**src/rtl/conv_encoder.sv**
```systemverilog
// conv_encoder: rate-1/2, constraint-length-3 convolutional encoder.
// Consumes one data bit per valid/ready beat and produces one coded pair
// {p1, p0} per bit through a single-entry output register. With TAIL_EN set,
// two zero tail bits are appended after the last data bit so every frame ends
// in state 0; otherwise the shift register is cleared directly at frame end.
module conv_encoder #(
  parameter logic [2:0] G0      = 3'b111,
  parameter logic [2:0] G1      = 3'b101,
  parameter bit         TAIL_EN = 1'b1
) (
  input  logic        clk,
  input  logic        rst,
  input  logic        in_valid,
  output logic        in_ready,
  input  logic        in_bit,
  input  logic        in_last,
  output logic        out_valid,
  input  logic        out_ready,
  output logic [1:0]  out_pair,
  output logic        out_last,
  output logic [15:0] frames_done
);

  // Frame sequencing states
  localparam logic [1:0] ST_DATA  = 2'd0;
  localparam logic [1:0] ST_TAIL1 = 2'd1;
  localparam logic [1:0] ST_TAIL2 = 2'd2;

  // Even-parity reduction of a 3-bit tap vector
  function automatic logic parity3(input logic [2:0] v);
    return ^v;
  endfunction

  // Coded pair {p1, p0} for data bit d with shift-register contents s1/s2
  function automatic logic [1:0] encode_pair(input logic d, input logic s1, input logic s2);
    logic [2:0] taps;
    taps = {d, s1, s2};
    return {parity3(taps & G1), parity3(taps & G0)};
  endfunction

  logic [1:0]  state_r;
  logic [1:0]  state_nxt_s;
  logic        s1_r;
  logic        s2_r;
  logic [1:0]  out_pair_r;
  logic        out_last_r;
  logic        out_valid_r;
  logic [15:0] frames_done_r;

  logic        out_free_s;
  logic        in_ready_s;
  logic        load_s;
  logic        load_bit_s;
  logic        load_last_s;
  logic        clear_state_s;
  logic        drain_s;

  // Output register can take a new pair when empty or draining this cycle
  always_comb begin
    out_free_s = (!out_valid_r) || out_ready;
    drain_s    = out_valid_r && out_ready;
    if ((!rst) && (state_r == ST_DATA) && out_free_s) begin
      in_ready_s = 1'b1;
    end else begin
      in_ready_s = 1'b0;
    end
  end

  // Decide what (if anything) is encoded into the output register this cycle
  always_comb begin
    load_s        = 1'b0;
    load_bit_s    = 1'b0;
    load_last_s   = 1'b0;
    clear_state_s = 1'b0;
    state_nxt_s   = state_r;
    case (state_r)
      ST_DATA: begin
        if (in_valid && in_ready_s) begin
          load_s     = 1'b1;
          load_bit_s = in_bit;
          if (in_last && (TAIL_EN == 1'b1)) begin
            // Tail bits flush the shift register; keep it shifting normally
            state_nxt_s = ST_TAIL1;
          end else if (in_last) begin
            // No tail: this is the closing pair, reset state for next frame
            load_last_s   = 1'b1;
            clear_state_s = 1'b1;
            state_nxt_s   = ST_DATA;
          end else begin
            state_nxt_s = ST_DATA;
          end
        end else begin
          state_nxt_s = ST_DATA;
        end
      end
      ST_TAIL1: begin
        if (out_free_s) begin
          load_s      = 1'b1;
          load_bit_s  = 1'b0;
          state_nxt_s = ST_TAIL2;
        end else begin
          state_nxt_s = ST_TAIL1;
        end
      end
      ST_TAIL2: begin
        if (out_free_s) begin
          load_s        = 1'b1;
          load_bit_s    = 1'b0;
          load_last_s   = 1'b1;
          clear_state_s = 1'b1;
          state_nxt_s   = ST_DATA;
        end else begin
          state_nxt_s = ST_TAIL2;
        end
      end
      default: begin
        state_nxt_s = ST_DATA;
      end
    endcase
  end

  // Frame sequencing state register
  always_ff @(posedge clk) begin
    if (rst) begin
      state_r <= ST_DATA;
    end else begin
      state_r <= state_nxt_s;
    end
  end

  // Encoder shift register: s1 = previous bit, s2 = bit before that
  always_ff @(posedge clk) begin
    if (rst) begin
      s1_r <= 1'b0;
      s2_r <= 1'b0;
    end else if (load_s && clear_state_s) begin
      s1_r <= 1'b0;
      s2_r <= 1'b0;
    end else if (load_s) begin
      s2_r <= s1_r;
      s1_r <= load_bit_s;
    end else begin
      s1_r <= s1_r;
      s2_r <= s2_r;
    end
  end

  // Single-entry output register: reload on drain, hold while stalled
  always_ff @(posedge clk) begin
    if (rst) begin
      out_valid_r <= 1'b0;
      out_pair_r  <= 2'b00;
      out_last_r  <= 1'b0;
    end else if (load_s) begin
      out_valid_r <= 1'b1;
      out_pair_r  <= encode_pair(load_bit_s, s1_r, s2_r);
      out_last_r  <= load_last_s;
    end else if (drain_s) begin
      out_valid_r <= 1'b0;
    end else begin
      out_valid_r <= out_valid_r;
    end
  end

  // Count frames whose closing pair was taken downstream (wraps at 16 bits)
  always_ff @(posedge clk) begin
    if (rst) begin
      frames_done_r <= 16'd0;
    end else if (drain_s && out_last_r) begin
      frames_done_r <= frames_done_r + 16'd1;
    end else begin
      frames_done_r <= frames_done_r;
    end
  end

  assign in_ready    = in_ready_s;
  assign out_valid   = out_valid_r;
  assign out_pair    = out_pair_r;
  assign out_last    = out_last_r;
  assign frames_done = frames_done_r;

endmodule
```
**config.mk**
```make
export PLATFORM = asap7
export DESIGN_NAME = conv_encoder
export DESIGN_NICKNAME = d
export VERILOG_FILES = /design/src/rtl/conv_encoder.sv
export SDC_FILE = /design/constraint.sdc
export NUM_CORES = 1
export LEC_CHECK = 0
export BUFFER_PORTS_ARGS = -buffer_cell BUFx4_ASAP7_75t_R
export CAP_MARGIN = 20
export CORE_MARGIN = 0.75
export CORE_UTILIZATION = 50
export CORNER = BC
export CTS_BUF_LIST = BUFx8_ASAP7_75t_R
export DETAILED_ROUTE_END_ITERATION = 8
export HOLD_SLACK_MARGIN = 2.0
export PLACE_DENSITY = 0.77
export SLEW_MARGIN = 25
export SYNTH_ARGS = -nofsm -noshare
export SYNTH_HDL_FRONTEND = slang
export SYNTH_SLANG_ARGS = --single-unit
```
**constraint.sdc**
```tcl
# times in ps, capacitances in fF
create_clock -name clk -period 230 [get_ports clk]
set_input_delay 23 -clock clk [delete_from_list [all_inputs] [get_ports clk]]
set_output_delay 23 -clock clk [all_outputs]
set_load 1 [all_outputs]
```
==> results of run 1 <==
-- Yosys cell counts, types with 4 or more instances --
master	count
AND2x2	7
AND3x1	15
AO21x1	5
BUFx2	4
DFFHQNx1	24
INVx1	26
NAND2x1	4
OA21x2	4
OAI21x1	8
OR3x1	5
OR4x1	4
XNOR2x2	6
-- cell usage in the layout (no fill, tap or decap), types with 2 or more instances in the layout --
master and instances:
NOR2x1 3, AND2x2 7, BUFx8 4, XNOR2x2 6
OAI21x1 8, AO21x1 5, OR3x1 5, OA21x2 4
OR4x1 4, DFFHQNx1 24, BUFx3 2, INVx1 26
OA211x2 2, AOI21x1 2, AND3x1 15, OR2x2 3
OR3x2 3, NAND2x1 4, BUFx4 26
-- sequential cells by signal, indices dropped and copies added, names as in the netlist --
name	count
frames_done	16
out_last	1
out_pair	2
out_valid	1
s1_r	1
s2_r	1
state_r	2
-- layer usage --
layer / track usage, % / routed length [um] / vias to the layer above
M1: - / - / 498
M2: 13.98 / 103 / 649
M3: 13.76 / 129 / 62
M4: 2.352 / 19 / 16
M5: 2.896 / 11 / 0
M6: 0 / 0 / 0
M7: 0 / 0 / -
-- worst max-delay path, delay by kind of cell (launching register included) --
kind	cells	cell delay (ps)
simple gates	5	152
flops	1	46
-- cell type report --
class	instances	area (um^2)	area share, %
clock buffers	4	0.6998	3.270
flip-flops and latches	24	6.998	32.70
well taps	42	1.225	5.722
multi-input cells	81	8.515	39.78
inverters	26	1.137	5.313
repair buffers	28	2.829	13.22
-- cells by family after synthesis --
kind of cell	after synthesis	synth area share, %
xor gates and xnor gates	7	6.655
AOI/OAI and AO/OA	23	15.02
buffers and inverters	31	9.215
DFF	24	40.96
and+or+nand+nor	51	28.16
-- power breakdown --
| part | switching (mW) | internal (mW) |
|---|---|---|
| logic | 0.0159 | 0.0182 |
| clock network | 0.0493 | 0.0788 |
| registers | 0.00336 | 0.162 |
-- worst max-delay path by stage --
stage,startpoint,end,slack [ps],cells after the start
floorplan,out_valid,frames_done[15],28,6
global placement,frames_done[5],frames_done[15],26,5
detailed placement,frames_done[5],frames_done[15],24,5
CTS,frames_done[5],frames_done[15],28,5
global route,frames_done[5],frames_done[15],21,5
finish,frames_done[5],frames_done[15],27,5
-- metrics by stage --
stage	hold WS, ps	setup WS [ps]
2_1_floorplan	36.65	28.23
3_3_place_gp	39.96	26.41
3_5_place_dp	39.52	23.98
4_1_cts	2.505	27.78
5_1_grt	3.228	20.72
6_report	2.892	26.57
==> results_dict.tcl, run 1 <==
set metrics [dict create \
    finalCriticalPeriod_ps 203.4 \
    post_cts_resize_count 0 \
    cts_setup_buffers 0 \
    reg2reg_from "frames_done[5]" \
    post-route-util_pct 64.73 \
    clockRootBuffer "BUFx8" \
    finalCritPeriodShare_pct 88.45 \
    ir_drop_mv 9.499 \
    synthToLayoutAreaGrowth_pct 25.25 \
    rsz0062_at_grt "false" \
    yosysTopAreaCell "DFFHQNx1" \
    syn_inst 136 \
    final_area_um2 21.40 \
    final_cells 205 \
    drtIter0Drc 48 \
    row_count 21 \
    nets 170 \
    power_leakage_nw 14.06 \
    hp-start "rst" \
    max_freq_mhz 4916 \
    place_hpwl_um 203.8 \
    startpoint_type "flip-flop" \
    drive_gt1_share_pct 37.42 \
    tritoncts "built" \
    synth_seq_area_share_pct 40.96 \
    yosysUniqueCellTypes 28 \
    gr-total-overflow 0 \
    holdPathStages 2 \
    fill_cells 186 \
    core_region_area_um2 33.07 \
    clock_skew_ps 1.522 \
    grt_pass1_vias 1187 \
    ant_nets 0 \
    antenna_cells 0 \
    drt_wl_total_um 264 \
    drv_cap 0 \
    final_hold_viol_count 0 \
    ioPinCount 27 \
    clock_latency_ps 35 \
    postCtsHoldBufs 0 \
    synth_fp_nets 142 \
    start_util_pct 51.68 \
    drc 0 \
    path_max_fanout 5 \
    clkSinkCount 24 \
    hold_end "out_valid" \
    firstDrtPassIters 2 \
    place.port_buffers 26 \
    die-area_um2 53.95 \
    power_mw 0.3279 \
    powerDensity_nw_per_um2 15320 \
    synth_top_area_share_pct 40.96 \
    synth_area_um2 17.09 \
    required_ps 261 \
    timing.setup.tns_ps 0 \
    regToRegSetupSlack_ps 27 \
    die_h_um 7.345 \
    grt_pass1_wl_um 463 \
    critical_path_class "reg2reg" \
    htree_levels 1 \
    place_area_um2 20.70 \
    worst_pin_slew_ps 41.68 \
    wire_per_inst_um 1.288 \
    synth_area_per_cell_um2 0.1256 \
    rr_worst_depth 5 \
    ys_ff_latch 24 \
    numCtsBuffers 3 \
    ys.flop_type "DFFHQNx1" \
    end_kind "flip-flop" \
    r2r_end "frames_done[15]" \
    dp_cells 201 \
    worst_ep_arrival_time_ps 234 \
    grt_max_degree 23 \
    ys_top_cells_by_area "DFFHQNx1, AND3x1, INVx1, XNOR2x2, OAI21x1" \
    relSlewSlack_pct 86.97 \
    die_w_um 7.345 \
    async_flop_share_pct 0 \
    critPathMaxStageDelay_ps 46 \
    vias 1225 \
    drv_slew 0 \
    status "completed" \
    gp_congestion 0.5197 \
    drt-vias-per-instance 5.976 \
    grt_use_total_pct 6.747 \
    cpMostUsedCell "OR3x1" \
    hp-class "in2reg" \
    finalSetupViolations 0 \
    cpMaxStageDelayCell "DFFHQNx1" \
    clk_pin_slew_ps 13 \
    path_cells "OR3x1, OR4x2, OR5x1, OR3x1, AND3x2" \
    yosysWarnings 1 \
    clockBufferDepth 2 \
]
Note: power is estimated with default switching activity, not from simulation.
==> run 2: changes to the inputs <==
--- a/config.mk
+++ b/config.mk
@@ -13,7 +13,8 @@
 export CTS_BUF_LIST = BUFx8_ASAP7_75t_R
 export DETAILED_ROUTE_END_ITERATION = 8
 export HOLD_SLACK_MARGIN = 2.0
-export PLACE_DENSITY = 0.77
+export PLACE_DENSITY = 0.8
+export SETUP_SLACK_MARGIN = 30.0
 export SLEW_MARGIN = 25
 export SYNTH_ARGS = -nofsm -noshare
 export SYNTH_HDL_FRONTEND = slang
==> constraint.sdc (replaced) <==
# times in ps, capacitances in fF
create_clock -name clk -period 170 [get_ports clk]
set_input_delay 17 -clock clk [delete_from_list [all_inputs] [get_ports clk]]
set_output_delay 17 -clock clk [all_outputs]
set_load 1 [all_outputs]
==> run 2 against run 1 <==
Against the previous run:
- the flow now finishes with violations (setup timing)
- first-iteration DRC count is 79% lower
- critical path depth unchanged
- worst setup slack got worse by 42 ps
==> results_dict.tcl, run 2 (same netlist as run 1, synthesis figures left out) <==
set metrics [dict create \
    critical_path_class "reg2reg" \
    die-area_um2 53.95 \
    start_util_pct 51.68 \
    ir_drop_mv 13.95 \
    worst_ep_arrival_time_ps 217 \
    clock_skew_ps 2.127 \
    die_h_um 7.345 \
    grt_max_degree 23 \
    relSlewSlack_pct 86.29 \
    final_area_um2 25.89 \
    clock_latency_ps 35 \
    antenna_cells 0 \
    drt-vias-per-instance 5.841 \
    largest_register_ffs 16 \
    drive_gt1_share_pct 53.69 \
    top_layer_used "M5" \
    clockBufferDepth 2 \
    ioPinCount 27 \
    startpoint_type "flip-flop" \
    grt_use_total_pct 8.581 \
    grt_pass1_wl_um 573 \
    nets 210 \
    drv_slew 0 \
    hp-class "in2reg" \
    path_max_fanout 4 \
    max_freq_mhz 5405 \
    worst_slack_ps -15.01 \
    wire_per_inst_um 1.465 \
    synthToLayoutAreaGrowth_pct 51.53 \
    tritoncts "built" \
    place_hpwl_um 238.6 \
    required_ps 202 \
    power_leakage_nw 20.85 \
    rsz0062_at_grt "true" \
    drc 0 \
    violations "setup timing" \
    wl_m2_um 127 \
    core_region_area_um2 33.07 \
    grt_pass1_vias 1420 \
    status "finished with violations" \
    post-route-util_pct 78.31 \
    end_kind "flip-flop" \
    finalCriticalPeriod_ps 185.0 \
    clkSinkCount 24 \
    place_ws_ps -19.16 \
    drt_wl_total_um 359 \
    htree_levels 1 \
    numCtsBuffers 3 \
    firstDrtPassIters 2 \
    ant_nets 0 \
    die_w_um 7.345 \
    row_count 21 \
    clk_pin_slew_ps 14 \
    m3_length_um 194 \
    place_area_um2 22.57 \
    gr-total-overflow 0 \
    vias 1431 \
    clockRootBuffer "BUFx8" \
    place.port_buffers 26 \
    wl_m4_um 27 \
    final_hold_viol_count 0 \
    gp_congestion 0.4868 \
    finalSetupViolations 7 \
    power_mw 0.4578 \
    finalCritPeriodShare_pct 108.8 \
    mostFrequentLayoutCells "BUFx3, DFFHQNx1, BUFx4, INVx1, AND3x1" \
    worst_pin_slew_ps 43.89 \
    drtIter0Drc 10 \
    powerDensity_nw_per_um2 17680 \
    final_common_cell "BUFx3" \
    drv_cap 0 \
]
==> run 2: changes by cell type in the layout (fill, tap and decap cells not counted), moves of 2 or more <==
cell,previous run,this run
INVx3,0,2
INVx1,26,23
BUFx6f,0,11
BUFx4,26,24
BUFx3,2,31
INVx2,0,2
==> run 2: worst max-delay path, cell delays in order (launching register included) <==
cell	delay, ps
DFFHQNx1	39
OR3x1	26
OR4x2	34
OR5x1	44
OR3x1	24
AND3x2	14
==> run 2: path summary, 6_finish.rpt <==
check | startpoint | end | slack (ps) | cells past startpoint
setup / recovery | frames_done[5] | frames_done[15] | -15 | 5
setup reg to reg | frames_done[5] | frames_done[15] | -15 | 5
hold reg to reg | frames_done[13] | frames_done[13] | 49 | 2
hold / removal | rst | out_valid | 9 | 3
==> run 2: timing repair <==
| action | 4_1_cts | 5_1_grt |
|---|---|---|
| resized for setup | 16 | 10 |
| pin swaps | 22 | 14 |
| setup endpoints to repair | 20 | 25 |
| endpoints found under the hold margin | 2 | 2 |
| setup buffers | 11 | 7 |
| cloned | 0 | 0 |
==> run 2: final cells by class <==
| cell class | instances | area (um^2) |
|---|---|---|
| clock buffer | 3 | 0.5249 |
| tap | 42 | 1.225 |
| fill | 157 | 7.173 |
| inverter | 26 | 1.196 |
| sequential | 24 | 6.998 |
| clock inverter | 1 | 0.07290 |
| timing repair buffer | 68 | 6.955 |
| multi-input combinational | 81 | 8.923 |
==> run 2: metal layers <==
| layer | vias up | global-route usage [%] |
|---|---|---|
| M5 | 0 | 3.066 |
| M6 | 0 | 0 |
| M7 | - | 0 |
| M4 | 16 | 2.433 |
| M2 | 763 | 16.34 |
| M3 | 74 | 19.66 |
| M1 | 578 | - |
==> run 2: per-stage QoR <==
stage / setup TNS, ps / hold WS, ps / cells
after floorplan: -133.1 / 30.66 / 136
after global placement: -66.44 / 34.22 / 222
after detailed placement: -78.09 / 34.38 / 222
after CTS: -39.98 / -3.913 / 237
after global routing: -85.67 / 9.735 / 245
final: -53.40 / 8.888 / 245
==> run 2: power by group <==
group | total [mW] | switching [mW] | internal [mW]
clock network | 0.156 | 0.0726 | 0.0834
logic | 0.0787 | 0.0314 | 0.0473
registers | 0.223 | 0.00358 | 0.219
total | 0.458 | 0.108 | 0.350
==> run 3: changes to the inputs <==
==> constraint.sdc (replaced) <==
# times in ps, capacitances in fF
create_clock -name clk -period 150 [get_ports clk]
set_input_delay 15 -clock clk [delete_from_list [all_inputs] [get_ports clk]]
set_output_delay 15 -clock clk [all_outputs]
set_load 1 [all_outputs]
==> run 3 against run 2 <==
Against the previous run:
- the flow still finishes with violations (setup timing)
- non-clock buffer count is 21 higher
- largest power group unchanged
- via count increased by 12%
- register-to-register slack worse by 24 ps
==> results_dict.tcl, run 3 (same netlist as run 1, synthesis figures left out) <==
set metrics [dict create \
    path_max_fanout 5 \
    reg2reg_from "frames_done[4]" \
    worst_pin_slew_ps 42.07 \
    drv_cap 0 \
    wl_m2_um 155 \
    ioPinCount 27 \
    place.port_buffers 26 \
    htree_levels 1 \
    die_h_um 7.345 \
    start_util_pct 51.68 \
    synthToLayoutAreaGrowth_pct 66.81 \
    ir_drop_mv 14.00 \
    drv_slew 0 \
    violations "setup timing" \
    cp-startpoint "frames_done[4]" \
    drtIter0Drc 39 \
    clock_latency_ps 35 \
    finalSetupViolations 23 \
    largest_register_ffs 16 \
    relSlewSlack_pct 86.85 \
    wire_per_inst_um 1.722 \
    core_region_area_um2 33.07 \
    place_hpwl_um 231.6 \
    critPathCapture "frames_done[15]" \
    regToRegSetupSlack_ps -39 \
    grt_pass1_wl_um 666 \
    worst_slack_ps -39.30 \
    clockBufferDepth 2 \
    powerDensity_nw_per_um2 18370 \
    startpoint_type "flip-flop" \
    grt_use_total_pct 10.00 \
    vias 1607 \
    gp_congestion 0.5124 \
    die_w_um 7.345 \
    clockRootBuffer "BUFx8" \
    finalCriticalPeriod_ps 189.3 \
    drive_gt1_share_pct 62.50 \
    numCtsBuffers 3 \
    power_leakage_nw 25.57 \
    drt-vias-per-instance 6.041 \
    final_hold_viol_count 0 \
    ant_nets 0 \
    nets 231 \
    r2r_end "frames_done[15]" \
    grt_pass1_vias 1523 \
    tritoncts "built" \
    clk_pin_slew_ps 14 \
    end_kind "flip-flop" \
    required_ps 179 \
    rr_worst_depth 5 \
    die-area_um2 53.95 \
    place_area_um2 22.57 \
    m3_length_um 251 \
    clock_skew_ps 1.966 \
    rsz0062_at_grt "true" \
    finalCritPeriodShare_pct 126.2 \
    drt_wl_total_um 458 \
    critical_path_class "reg2reg" \
    worst_ep_arrival_time_ps 219 \
    gr-total-overflow 0 \
    row_count 21 \
    grt_max_degree 23 \
    max_freq_mhz 5283 \
    final_common_cell "BUFx3" \
    timing.setup.tns_ps -422.8 \
    hp-class "in2reg" \
    final_area_um2 28.50 \
    mostFrequentLayoutCells "BUFx3, DFFHQNx1, BUFx6f, AND3x1, INVx1" \
    power_mw 0.5237 \
    wl_m4_um 36 \
    firstDrtPassIters 2 \
    status "finished with violations" \
    antenna_cells 0 \
    postCtsHoldBufs 0 \
    drc 0 \
    clkSinkCount 24 \
]
-- run 3: where the power goes --
| part | switching, mW | internal, mW | total [mW] | leakage, nW |
|---|---|---|---|---|
| sequential | 0.00415 | 0.249 | 0.253 | 3.95 |
| clock | 0.0822 | 0.0946 | 0.177 | 0.506 |
| combinational | 0.0376 | 0.0567 | 0.0943 | 21.1 |
| total | 0.124 | 0.400 | 0.524 | 25.6 |
-- run 3: area by class of cell --
cell class | count | area (um^2)
Timing Repair Buffer | 89 | 9.462
Sequential cell | 24 | 6.998
Multi-Input combinational cell | 81 | 8.806
Tap cell | 42 | 1.225
Clock inverter | 1 | 0.07290
Inverter | 26 | 1.414
Clock buffer | 3 | 0.5249
Fill cell | 128 | 4.564
-- run 3: worst min-delay path by stage --
stage,from,end,slack (ps),cells past startpoint
floorplan,out_ready,out_valid,28,2
global placement,rst,out_valid,44,3
detailed placement,rst,out_valid,44,3
CTS,rst,out_valid,6,3
global route,rst,out_valid,7,3
finish,rst,out_valid,7,3
-- run 3: per-stage QoR --
stage | utilization [%] | std cells | worst slack [ps] | hold WS, ps
4_1_cts | 81.35 | 252 | -37.49 | 6.432
5_1_grt | 86.20 | 266 | -43.14 | 6.582
2_1_floorplan | - | 136 | -48.25 | 28.26
6_report | 86.20 | 266 | -39.30 | 7.094
3_3_place_gp | 68.25 | 222 | -41.48 | 44.18
3_5_place_dp | 68.25 | 222 | -43.77 | 44.49
-- run 3: timing repair --
| item | in CTS | in global routing |
|---|---|---|
| gates resized for setup | 55 | 15 |
| setup endpoints to repair | 40 | 42 |
| gates cloned | 0 | 0 |
| setup buffers | 26 | 14 |
| pin swaps | 15 | 10 |
-- run 3: routing by layer --
layer  vias to the layer above  part of all wire, %  GRT usage [%]
M5                           0                  3.3          2.555
M3                         111                   55          22.24
M2                         852                   34          21.13
M1                         621                    -              -
M7                           -                    0              0
M4                          23                  7.9          2.352
M6                           0                    0              0
-- run 3: critical path, cell delays in order, from the launching register on --
cell      delay, ps
DFFHQNx1         39
OR3x1            26
OR4x2            38
OR5x1            46
OAI21x1          13
AND3x2           21
